**config.mk**
```make
export PLATFORM = asap7
export DESIGN_NAME = bw_mac_accumulator_flat
export DESIGN_NICKNAME = d
export VERILOG_FILES = /design/src/rtl/bw_mac_accumulator_if.sv /design/src/rtl/bw_mac_accumulator.sv /design/src/flat_wrapper.sv
export SDC_FILE = /design/constraint.sdc
export NUM_CORES = 1
export LEC_CHECK = 0
export BUFFER_PORTS_ARGS = -buffer_cell BUFx4_ASAP7_75t_R
export CORE_ASPECT_RATIO = 0.6
export CORE_MARGIN = 1
export CORE_UTILIZATION = 37
export CORNER = BC
export CTS_CLUSTER_SIZE = 40
export DETAILED_ROUTE_END_ITERATION = 6
export PLACE_DENSITY = 0.54
export SYNTH_ARGS = -nofsm -noshare
export SYNTH_HDL_FRONTEND = slang
export SYNTH_SLANG_ARGS = --single-unit
```
**constraint.sdc**
```tcl
# times in ps, capacitances in fF
create_clock -name clk -period 810 [get_ports clk]
set_input_delay 121.5 -clock clk [delete_from_list [all_inputs] [get_ports clk]]
set_output_delay 121.5 -clock clk [all_outputs]
set_load 5 [all_outputs]
```
**src/rtl/bw_mac_accumulator_if.sv**
```systemverilog
// Bus bundle for the MAC accumulator: the term-input handshake and the
// result-output handshake. The accumulator takes the slave side; the
// producer/consumer environment takes the master side.
interface bw_mac_accumulator_if #(
  parameter int N     = 5,
  parameter int ACC_W = 16,
  parameter int CNT_W = 8
);
  logic signed [2*N-1:0]   prod_in;
  logic                    in_valid;
  logic                    in_last;
  logic                    in_ready;
  logic signed [ACC_W-1:0] out_data;
  logic [CNT_W-1:0]        out_count;
  logic                    out_ovf;
  logic                    out_valid;
  logic                    out_ready;

  modport master (
    output prod_in, in_valid, in_last, out_ready,
    input  in_ready, out_data, out_count, out_ovf, out_valid
  );

  modport slave (
    input  prod_in, in_valid, in_last, out_ready,
    output in_ready, out_data, out_count, out_ovf, out_valid
  );
endinterface

```
**src/rtl/bw_mac_accumulator.sv**
```systemverilog
// bw_mac_accumulator: registered dot-product accumulator that sits behind the
// combinational Baugh-Wooley multiplier. Sums a run of signed products
// (terminated by in_last) and presents the result with a term count and a
// sticky overflow flag.
// Optional macro BW_MAC_SAT_EN: when defined the accumulator clamps on
// overflow instead of wrapping; ports and timing are identical either way.
module bw_mac_accumulator #(
  parameter int N     = 5,
  parameter int ACC_W = 16,
  parameter int CNT_W = 8
) (
  input  logic                  clk,
  input  logic                  rst,
  bw_mac_accumulator_if.slave   mac
);

  localparam int PW = 2 * N;

  typedef enum logic {
    ST_ACCUM = 1'b0,
    ST_HOLD  = 1'b1
  } state_t;

  state_t               r_state;
  state_t               w_state_next;

  logic [ACC_W-1:0]     r_acc;
  logic [CNT_W-1:0]     r_cnt;
  logic                 r_ovf;
  logic                 r_first;

  logic [ACC_W-1:0]     r_out_data;
  logic [CNT_W-1:0]     r_out_count;
  logic                 r_out_ovf;

  logic                 w_out_valid;
  logic                 w_in_ready;
  logic                 w_accept;
  logic                 w_accept_last;

  logic [ACC_W-1:0]     w_prod_sext;
  logic [ACC_W-1:0]     w_addend;
  logic [ACC_W:0]       w_sum;
  logic                 w_ovf_now;
  logic [ACC_W-1:0]     w_acc_res;
  logic [CNT_W-1:0]     w_cnt_res;
  logic                 w_ovf_res;

  // Sign-extend the product to the accumulator width, bit by bit.
  genvar gi;
  generate
    for (gi = 0; gi < PW; gi++) begin : g_prod_bits
      assign w_prod_sext[gi] = mac.prod_in[gi];
    end
    for (gi = PW; gi < ACC_W; gi++) begin : g_sign_bits
      assign w_prod_sext[gi] = mac.prod_in[PW-1];
    end
  endgenerate

  // The first term of a run starts from zero rather than the stale accumulator.
  assign w_addend = r_first ? '0 : r_acc;

  // One extra bit holds the true sign of the result. For sign-extended
  // operands, bits ACC_W and ACC_W-1 differ exactly when two same-signed
  // operands produced an opposite-signed ACC_W-bit result.
  assign w_sum     = {w_addend[ACC_W-1], w_addend} + {w_prod_sext[ACC_W-1], w_prod_sext};
  assign w_ovf_now = w_sum[ACC_W] ^ w_sum[ACC_W-1];

`ifdef BW_MAC_SAT_EN
  // Clamp toward the operands' sign (carried in the extra bit) on overflow.
  assign w_acc_res = !w_ovf_now ? w_sum[ACC_W-1:0] :
                     (w_sum[ACC_W] ? {1'b1, {(ACC_W-1){1'b0}}}
                                   : {1'b0, {(ACC_W-1){1'b1}}});
`else
  // Plain modulo-2^ACC_W wrap; the overflow flag records that it happened.
  assign w_acc_res = w_sum[ACC_W-1:0];
`endif

  // Term counter restarts at one on a new run and sticks at all-ones.
  assign w_cnt_res = r_first ? CNT_W'(1) :
                     ((r_cnt == {CNT_W{1'b1}}) ? r_cnt : r_cnt + CNT_W'(1));
  assign w_ovf_res = (r_first ? 1'b0 : r_ovf) | w_ovf_now;

  // Handshake decode and ACCUM/HOLD next-state logic.
  always_comb begin
    w_state_next  = r_state;
    w_out_valid   = (r_state == ST_HOLD);
    w_in_ready    = !w_out_valid || mac.out_ready;
    w_accept      = mac.in_valid && w_in_ready;
    w_accept_last = w_accept && mac.in_last;
    case (r_state)
      ST_ACCUM: if (w_accept_last) w_state_next = ST_HOLD;
      ST_HOLD:  if (!w_accept_last && mac.out_ready) w_state_next = ST_ACCUM;
      default:  w_state_next = ST_ACCUM;
    endcase
  end

  // State register for the output handshake.
  always_ff @(posedge clk or posedge rst) begin
    if (rst) r_state <= ST_ACCUM;
    else     r_state <= w_state_next;
  end

  // Running accumulator: advance on every accepted term, clear after the last.
  always_ff @(posedge clk or posedge rst) begin
    if (rst) begin
      r_acc   <= '0;
      r_cnt   <= '0;
      r_ovf   <= 1'b0;
      r_first <= 1'b1;
    end else if (w_accept) begin
      if (mac.in_last) begin
        r_acc   <= '0;
        r_cnt   <= '0;
        r_ovf   <= 1'b0;
        r_first <= 1'b1;
      end else begin
        r_acc   <= w_acc_res;
        r_cnt   <= w_cnt_res;
        r_ovf   <= w_ovf_res;
        r_first <= 1'b0;
      end
    end
  end

  // Result registers: load only when a last term is accepted, otherwise hold.
  always_ff @(posedge clk or posedge rst) begin
    if (rst) begin
      r_out_data  <= '0;
      r_out_count <= '0;
      r_out_ovf   <= 1'b0;
    end else if (w_accept_last) begin
      r_out_data  <= w_acc_res;
      r_out_count <= w_cnt_res;
      r_out_ovf   <= w_ovf_res;
    end
  end

  assign mac.in_ready  = w_in_ready;
  assign mac.out_valid = w_out_valid;
  assign mac.out_data  = r_out_data;
  assign mac.out_count = r_out_count;
  assign mac.out_ovf   = r_out_ovf;

endmodule

```
**src/flat_wrapper.sv**
```systemverilog
// flat-port wrapper written by rule: the top's interface ports become plain ports
module bw_mac_accumulator_flat 
#(
  parameter int N     = 5,
  parameter int ACC_W = 16,
  parameter int CNT_W = 8
)
  (clk, rst, mac_prod_in, mac_in_valid, mac_in_last, mac_out_ready, mac_in_ready, mac_out_data, mac_out_count, mac_out_ovf, mac_out_valid);
  bw_mac_accumulator_if #(.N(N), .ACC_W(ACC_W), .CNT_W(CNT_W)) mac_i ();
  input  logic clk;
  input  logic rst;
  input wire logic [$bits(mac_i.prod_in)-1:0] mac_prod_in;
  input wire logic [$bits(mac_i.in_valid)-1:0] mac_in_valid;
  input wire logic [$bits(mac_i.in_last)-1:0] mac_in_last;
  input wire logic [$bits(mac_i.out_ready)-1:0] mac_out_ready;
  output wire logic [$bits(mac_i.in_ready)-1:0] mac_in_ready;
  output wire logic [$bits(mac_i.out_data)-1:0] mac_out_data;
  output wire logic [$bits(mac_i.out_count)-1:0] mac_out_count;
  output wire logic [$bits(mac_i.out_ovf)-1:0] mac_out_ovf;
  output wire logic [$bits(mac_i.out_valid)-1:0] mac_out_valid;
  assign mac_i.prod_in = mac_prod_in;
  assign mac_i.in_valid = mac_in_valid;
  assign mac_i.in_last = mac_in_last;
  assign mac_i.out_ready = mac_out_ready;
  assign mac_in_ready = mac_i.in_ready;
  assign mac_out_data = mac_i.out_data;
  assign mac_out_count = mac_i.out_count;
  assign mac_out_ovf = mac_i.out_ovf;
  assign mac_out_valid = mac_i.out_valid;
  bw_mac_accumulator #(.N(N), .ACC_W(ACC_W), .CNT_W(CNT_W)) u_core (.clk(clk), .rst(rst), .mac(mac_i));
endmodule
```
### Word level (Yosys, flattened, before mapping)

Cells that the tools add are included.

| storage, ports and cells | value |
|---|---|
| word-level logic and storage cells | 31 |
| output and inout bits | 27 |
| input port bits | 15 |
| register bits after elaboration | 52 |

| cells by class | value |
|---|---|
| reduce and logical (&&, ||, !) cells | 6 |
| bitwise operators | 3 |
| add/sub/neg operators | 2 |
| equality and inequality tests | 1 |
| multiplexer cells | 11 |

Operator list:

| cell | count |
|---|---|
| $mux W16 | 2 |
| $mux W8 | 3 |
| $add A16 B10 Y17 | 1 |
| $add A8 B1 Y8 const B | 1 |
| $eq A8 B8 Y1 const B | 1 |
| $mux W1 | 5 |
| $logic_and A1 B1 Y1 | 3 |
| $logic_not A1 Y1 | 2 |
| $pmux W1 S2 | 1 |
| $logic_or A1 B1 Y1 | 1 |
| $not A1 Y1 | 1 |
| $or A1 B1 Y1 | 1 |
| $xor A1 B1 Y1 | 1 |

### Longest topological paths before layout

Gate-level depths: netlist of the first run.

| depth | value |
|---|---|
| word-level depth | 8 |
| gate-level depth with buffers | 15 |
| mapped depth without buffers | 11 |

### Worst setup path after synthesis of the first run

OpenSTA, ideal clock, no wires.

| timing path | value |
|---|---|
| path kind | flip-flop to flip-flop |
| from | reg u_core.r_first |
| to | reg u_core.r_out_data[12], in the netlist u_core.mac.out_data[12] |
| library setup time | 5.9 ps |
| setup slack | 440.8 ps |
| stages on the path, launching flop included | 16 |
| arrival | 363.3 ps |
| data required time | 804.1 ps |
| clock period less this slack | 369.2 ps |
| buffers on the path | 5 |
| cell sequence | DFFASRHQNx1 > BUFx6f > BUFx2 > BUFx3 > BUFx4f > BUFx2 > NAND2x1 > FAx1 > OR2x2 > OA211x2 > AO221x1 > OA21x2 > AO221x1 > AO21x2 > OR3x1 > OA211x2 |

| on the way | value |
|---|---|
| longest elaborated chain between the ends | 2 |

Ends and longest elaborated chain:

| what | RTL line | text |
|---|---|---|
| from (decl) | bw_mac_accumulator.sv:30 | `logic r_first;` |
| from (signal assigned) | bw_mac_accumulator.sv:110 | `r_first <= 1'b1;` |
| from (signal assigned) | bw_mac_accumulator.sv:116 | `r_first <= 1'b1;` |
| from (signal assigned) | bw_mac_accumulator.sv:121 | `r_first <= 1'b0;` |
| $mux W16 | bw_mac_accumulator.sv:61 | `assign w_addend = r_first ? '0 : r_acc;` |
| $add A16 B10 Y17 | bw_mac_accumulator.sv:66 | `assign w_sum = {w_addend[ACC_W-1], w_addend} + {w_prod_sext[ACC_W-1], w_prod_sext};` |
| to (signal assigned) | bw_mac_accumulator.sv:133 | `r_out_data <= w_acc_res;` |
| to (decl) | bw_mac_accumulator.sv:32 | `logic [ACC_W-1:0] r_out_data;` |

Every way passes these cells.
A chain may end at the register's enable or synchronous reset.

### Worst setup path in the final report of the first run

Ends and elaborated chain as after synthesis.

==> flow_metrics.py, run 1 <==
metrics = {
    "outcome": {
        "status": "finished, final reports clean",
    },
    "yosys": {
        "synth_largest_type_area_fraction_pct": 33.19,
        "synthesis.instances": 463,
        "yosys.cell_types.count": 41,
        "top_area_cells_in_the_synthesized_netlist": "DFFASRHQNx1 (33%), AO21x1 (6.5%), OA21x2 (6.0%)",
        "synth_ff_type": "DFFASRHQNx1",
        "async_reset_ff_share_pct": 100.0,
        "post_synth.cell_area_avg_um2": 0.1283,
        "post-synth-top-count-cell": "INVx1",
        "yosys_reg_bits": 52,
        "synth-warning-count": 1,
        "synth.cell_area_um2": 59.40,
        "synth_largest_area_cell": "DFFASRHQNx1",
        "synth.cells.most_frequent": "INVx1 (63), DFFASRHQNx1 (52), AO21x1 (44)",
        "synth.yosys.seq_area_share_pct": 33.19,
    },
    "placed_design": {
        "io_buffers": 41,
        "place_worst_setup_slack_ps": 415.0,
        "post-dp-hpwl_um": 970.7,
        "gp_congestion": 0.5665,
    },
    "sta": {
        "setup_violations": 0,
        "slew_headroom_pct": 52.95,
        "timing.final.hold_violations": 0,
        "setup_slack_ps": 451.6,
        "worstMarginPinSlew_ps": 150.6,
        "min_period_ps": 358.4,
        "timing.setup.tns_ps": 0,
        "finClkSkew_ps": 3.711,
        "grt_setup_unrepaired": "false",
        "fmax_mhz": 2790,
        "period_utilization_post_route_pct": 44.25,
        "slew_viol_final": 0,
    },
    "critical_path": {
        "timing.rr.start": "u_core.r_first",
        "path_cells": "BUFx3 -> NAND2x1 -> FAx1 -> OR2x2 -> OA211x2 -> AO221x1 -> OA21x2 -> AO221x1 -> AO21x2 -> OR3x1 -> OA211x2",
        "crit_slowest_cell": "DFFASRHQNx1",
        "slowest_delay_ps": 53,
        "worst_setup_end_kind": "register",
        "crit_path_max_fanout": 45,
        "arrival_time_at_the_worst_endpoint_ps": 398,
        "start_kind": "register",
        "required_ps": 850,
        "path_class": "reg -> reg",
        "timing.critical_path.from": "u_core.r_first",
    },
    "clocking": {
        "clock_latency_ps": 45,
        "cts_hold_buffers": 0,
        "cts_max_level": 2,
        "cts_buffers": 5,
        "cts_tree": "built",
        "clk_pin_slew_ps": 23,
        "cts_setup_buffers": 0,
        "clockBufferDepth": 2,
        "clock_tree.root_cell": "BUFx4",
        "clock_sinks": 52,
        "cts_resized": 0,
    },
    "route": {
        "routedWlPerCell_um": 2.260,
        "first_iteration_detailed_routing_drc_count": 143,
        "avg_vias_per_cell": 7.273,
        "vias": 4415,
        "post-route-drc-count": 0,
        "wirelength_um": 1372,
        "final_antenna_net_count": 0,
        "drt_pass1_iterations": 6,
    },
    "worst_hold_path": {
        "timing.hold.worst.start": "u_core.r_ovf",
        "min_path_type": "reg -> reg",
    },
    "floorplan": {
        "start_util_pct": 37.47,
        "die_area_um2": 216.9,
        "fp.dieH_um": 11.81,
        "num_io_pins": 42,
        "rows": 36,
        "design.core.area_um2": 158.5,
        "dieWidth_um": 18.36,
    },
    "power": {
        "powerDensity_nw_per_um2": 5140,
        "total_leakage_power_nw": 35.73,
        "vdd.ir_drop.worst_uv": 1636,
    },
    "grt": {
        "global_route_wire_length_before_repair_um": 2118,
        "grt_usage_pct": 7.665,
        "globalRoute.totalOverflow": 0,
        "grt_start_max_net_pins": 53,
        "grt_pass1_vias": 3949,
    },
    "run": {
        "max_cap_violations": 0,
    },
    "finish": {
        "nNetsFinal": 550,
        "antennaDiodeCount": 0,
        "fillerInstances": 814,
        "area_delta_synth_final_pct": 11.19,
        "final_layout_size_suffix_gt1_share_pct": 29.35,
    },
}
-- where the power goes --
group / switching [mW] / leakage, nW / internal (mW)
sequential: 0.0173 / 5.82 / 0.0987
clock: 0.0334 / 0.641 / 0.0229
combinational: 0.0876 / 29.3 / 0.0796
total: 0.138 / 35.7 / 0.201
-- per-stage QoR --
step	instance area (um2)	util [%]	std cells	power (mW)	hold WS, ps
floorplan	61.63	-	514	0.2585	37.23
global placement	65.20	41.13	599	0.2851	38.48
detailed placement	65.20	41.13	599	0.2857	38.86
CTS	66.05	41.67	607	0.3416	39.33
global route	66.05	41.67	607	0.3520	40.05
finish	66.05	41.67	607	0.3395	39.64
-- final cells by class --
class	instances	area [um2]	share of cell area (%)
tap	72	2.100	3.179
tie	52	2.274	3.444
inverter	64	2.843	4.305
timing repair buffer	43	4.359	6.600
clock inverter	1	0.08748	0.1325
sequential	52	19.71	29.85
clock buffer	7	0.7582	1.148
multi-input combinational	316	33.91	51.35
-- worst max-delay path, delay by kind of cell (launching register included) --
| kind | cells | cell delay (ps) |
|---|---|---|
| buffers and inverters | 1 | 40 |
| DFF | 1 | 53 |
| and+or+nand+nor | 3 | 70 |
| adders and majority gates | 1 | 28 |
| AOI/OAI and AO/OA | 6 | 149 |
-- state kept, by name (all words and copies together) (netlist names) --
register              flops
u_core.mac.out_ovf        1
u_core.r_acc             16
u_core.mac.out_count      8
u_core.r_first            1
u_core.r_cnt              8
u_core.mac.out_valid      1
u_core.mac.out_data      16
u_core.r_ovf              1
-- path summary, 6_finish.rpt --
check                                          endpoint  slack, ps  depth (start not counted)
worst max-delay path            u_core.mac.out_data[12]        452                         11
worst min-delay path                       u_core.r_ovf         40                          1
worst max register to register  u_core.mac.out_data[12]        452                         11
worst min register to register             u_core.r_ovf         40                          1
max in group asynchronous                u_core.r_first        636                          3
min in group asynchronous       u_core.mac.out_count[4]        109                          3
-- cell families (layout without fill, tap and decap cells) --
| logic type | count (synthesis) | count (layout) | share of synthesized area (%) |
|---|---|---|---|
| AO/OA/AOI/OAI | 144 | 144 | 27.15 |
| AND/OR/NAND/NOR | 141 | 141 | 21.48 |
| buffers and inverters | 94 | 115 | 9.647 |
| flip-flops | 52 | 52 | 33.19 |
| XOR/XNOR | 29 | 29 | 7.904 |
| adder cells (fa/ha/maj) | 2 | 2 | 0.5646 |
| other | 1 | 52 | 0.07364 |
-- routing by layer --
layer	wire, um	GRT usage, %	vias up
M1	-	-	1669
M2	673	21.26	2515
M3	563	13.10	201
M4	108	2.009	30
M5	26	1.277	0
M6	0	0	0
M7	0	0	-
-- placed cells by master (no fill, tap or decap), types with 2 or more instances in the layout --
| cell type | n |
|---|---|
| INVx4 | 2 |
| INVx1 | 63 |
| BUFx4 | 46 |
| XOR2x2 | 4 |
| XNOR2x1 | 3 |
| NOR2x1 | 10 |
| AOI22x1 | 4 |
| OA21x2 | 35 |
| AND2x2 | 22 |
| OR4x1 | 4 |
| OAI21x1 | 7 |
| TIEHIx1 | 52 |
| BUFx3 | 2 |
| OR5x1 | 2 |
| OAI22x1 | 6 |
| XNOR2x2 | 22 |
| AO222x2 | 2 |
| AOI21x1 | 8 |
| DFFASRHQNx1 | 52 |
| OA211x2 | 7 |
| AND3x1 | 28 |
| OR3x1 | 20 |
| AO32x1 | 6 |
| AND4x1 | 4 |
| AO21x1 | 44 |
| OR2x2 | 8 |
| AO221x1 | 12 |
| AO22x1 | 9 |
| NAND3x1 | 2 |
| NAND2x1 | 39 |
(Power assumes the default switching activity.)
==> run 2, diff against run 1 <==
--- a/config.mk
+++ b/config.mk
@@ -12,7 +12,7 @@
 export CORNER = BC
 export CTS_CLUSTER_SIZE = 40
 export DETAILED_ROUTE_END_ITERATION = 6
-export PLACE_DENSITY = 0.54
+export PLACE_DENSITY = 0.56
 export SYNTH_ARGS = -nofsm -noshare
 export SYNTH_HDL_FRONTEND = slang
 export SYNTH_SLANG_ARGS = --single-unit
==> constraint.sdc (replaced) <==
# times in ps, capacitances in fF
create_clock -name clk -period 310 [get_ports clk]
set_input_delay 46.5 -clock clk [delete_from_list [all_inputs] [get_ports clk]]
set_output_delay 46.5 -clock clk [all_outputs]
set_load 5 [all_outputs]
==> flow_metrics.py, run 2 (synthesis results as in run 1) <==
metrics = {
    "outcome": {
        "status": "finished, final reports clean",
    },
    "critical_path": {
        "timing.critical_path.from": "u_core.r_first",
        "regToRegSetupSlack_ps": 8,
        "required_ps": 351,
        "path_class": "reg -> reg",
        "timing.rr.start": "u_core.r_first",
        "arrival_time_at_the_worst_endpoint_ps": 343,
        "worst_setup_end_kind": "register",
        "start_kind": "register",
        "crit_path_max_fanout": 10,
    },
    "clocking": {
        "clock_tree.root_cell": "BUFx4",
        "cts_setup_buffers": 0,
        "cts_hold_buffers": 0,
        "cts_tree": "built",
        "cts_buffers": 5,
        "clockBufferDepth": 2,
        "cts_max_level": 2,
        "clock_latency_ps": 46,
        "clock_sinks": 52,
        "cts_resized": 0,
        "clk_pin_slew_ps": 24,
    },
    "finish": {
        "final_cells": 619,
        "antennaDiodeCount": 0,
        "highest_count_cells_in_the_layout_ignoring_fill_and_taps": "INVx1 (63), DFFASRHQNx1 (52), TIEHIx1 (52)",
        "finish.instance_area_um2": 67.20,
        "final_layout_size_suffix_gt1_share_pct": 31.08,
        "nNetsFinal": 562,
        "layout_commonest_cell": "INVx1",
        "area_delta_synth_final_pct": 13.13,
        "layout.core_utilization_pct": 42.39,
    },
    "route": {
        "drt_pass1_iterations": 4,
        "routedWlPerCell_um": 2.189,
        "wirelength_um": 1355,
        "first_iteration_detailed_routing_drc_count": 114,
        "avg_vias_per_cell": 7.325,
        "vias": 4534,
        "post-route-drc-count": 0,
        "final_antenna_net_count": 0,
    },
    "grt": {
        "global_route_wire_length_before_repair_um": 2109,
        "globalRoute.totalOverflow": 0,
        "grt_usage_pct": 7.613,
        "grt_start_max_net_pins": 36,
        "grt_pass1_vias": 4080,
    },
    "run": {
        "max_cap_violations": 0,
    },
    "placed_design": {
        "placed_area_um2": 66.31,
        "gp_congestion": 0.5708,
        "io_buffers": 41,
        "post-dp-hpwl_um": 1029,
        "dpl.cell_count": 611,
    },
    "sta": {
        "grt_setup_unrepaired": "false",
        "min_period_ps": 302.5,
        "worstMarginPinSlew_ps": 136.2,
        "slew_headroom_pct": 57.45,
        "setup_violations": 0,
        "finClkSkew_ps": 3.968,
        "timing.final.hold_violations": 0,
        "fin_hold_ws_ps": 22.84,
        "fmax_mhz": 3306,
        "slew_viol_final": 0,
        "period_utilization_post_route_pct": 97.57,
    },
    "floorplan": {
        "num_io_pins": 42,
        "start_util_pct": 37.47,
        "design.core.area_um2": 158.5,
        "dieWidth_um": 18.36,
        "rows": 36,
        "fp.dieH_um": 11.81,
        "die_area_um2": 216.9,
    },
    "power": {
        "total_leakage_power_nw": 36.78,
        "vdd.ir_drop.worst_uv": 4454,
        "powerDensity_nw_per_um2": 13420,
    },
    "worst_hold_path": {
        "min_path_type": "in -> async",
    },
}
run 2: per-stage QoR:
step / power, mW / setup slack, ps / TNS (ps)
6_report: 0.9020 / 7.547 / 0
5_1_grt: 0.9334 / 1.446 / 0
4_1_cts: 0.9066 / 8.857 / 0
3_5_place_dp: 0.7551 / 8.974 / 0
3_3_place_gp: 0.7528 / 11.47 / 0
2_1_floorplan: 0.6855 / -26.97 / -159.1
run 2: where the power goes:
group	switching (mW)	total (mW)	internal (mW)	leakage, nW
Combinational	0.235	0.449	0.214	30.3
Sequential	0.0426	0.300	0.258	5.82
Clock	0.0859	0.153	0.0667	0.701
Total	0.363	0.902	0.538	36.8
run 2: path summary, 6_finish.rpt:
path,end,cells after the start
max,u_core.mac.out_data[12],11
min,u_core.mac.out_count[2],2
max reg2reg,u_core.mac.out_data[12],11
min reg2reg,u_core.r_ovf,1
max in group asynchronous,u_core.r_first,3
min in group clk,u_core.mac.out_valid,3
run 2: area by class of cell:
| type | count | area, um2 |
|---|---|---|
| fill | 811 | 91.31 |
| multi-input combinational | 316 | 33.97 |
| sequential | 52 | 19.71 |
| timing repair buffer | 55 | 5.409 |
| inverter | 64 | 2.843 |
| tie | 52 | 2.274 |
| tap | 72 | 2.100 |
| clock buffer | 7 | 0.8165 |
| clock inverter | 1 | 0.07290 |
run 2: layer usage:
layer  vias up  wire (um)  track usage [%]
M7           -          0                0
M1        1694          -                -
M4          21        113            2.080
M6           0          0                0
M5           0         17           0.9286
M3         250        566            12.99
M2        2569        658            21.35
run 2: critical path, stage by stage, from the launching register on:
cell and delay [ps]:
DFFASRHQNx1 56, BUFx3 27, NAND2x2 12, FAx1 16
OR2x2 19, OA211x2 24, AO221x1 27, OA21x2 15
AO221x1 26, AO21x2 25, OR3x1 21, OA211x2 27
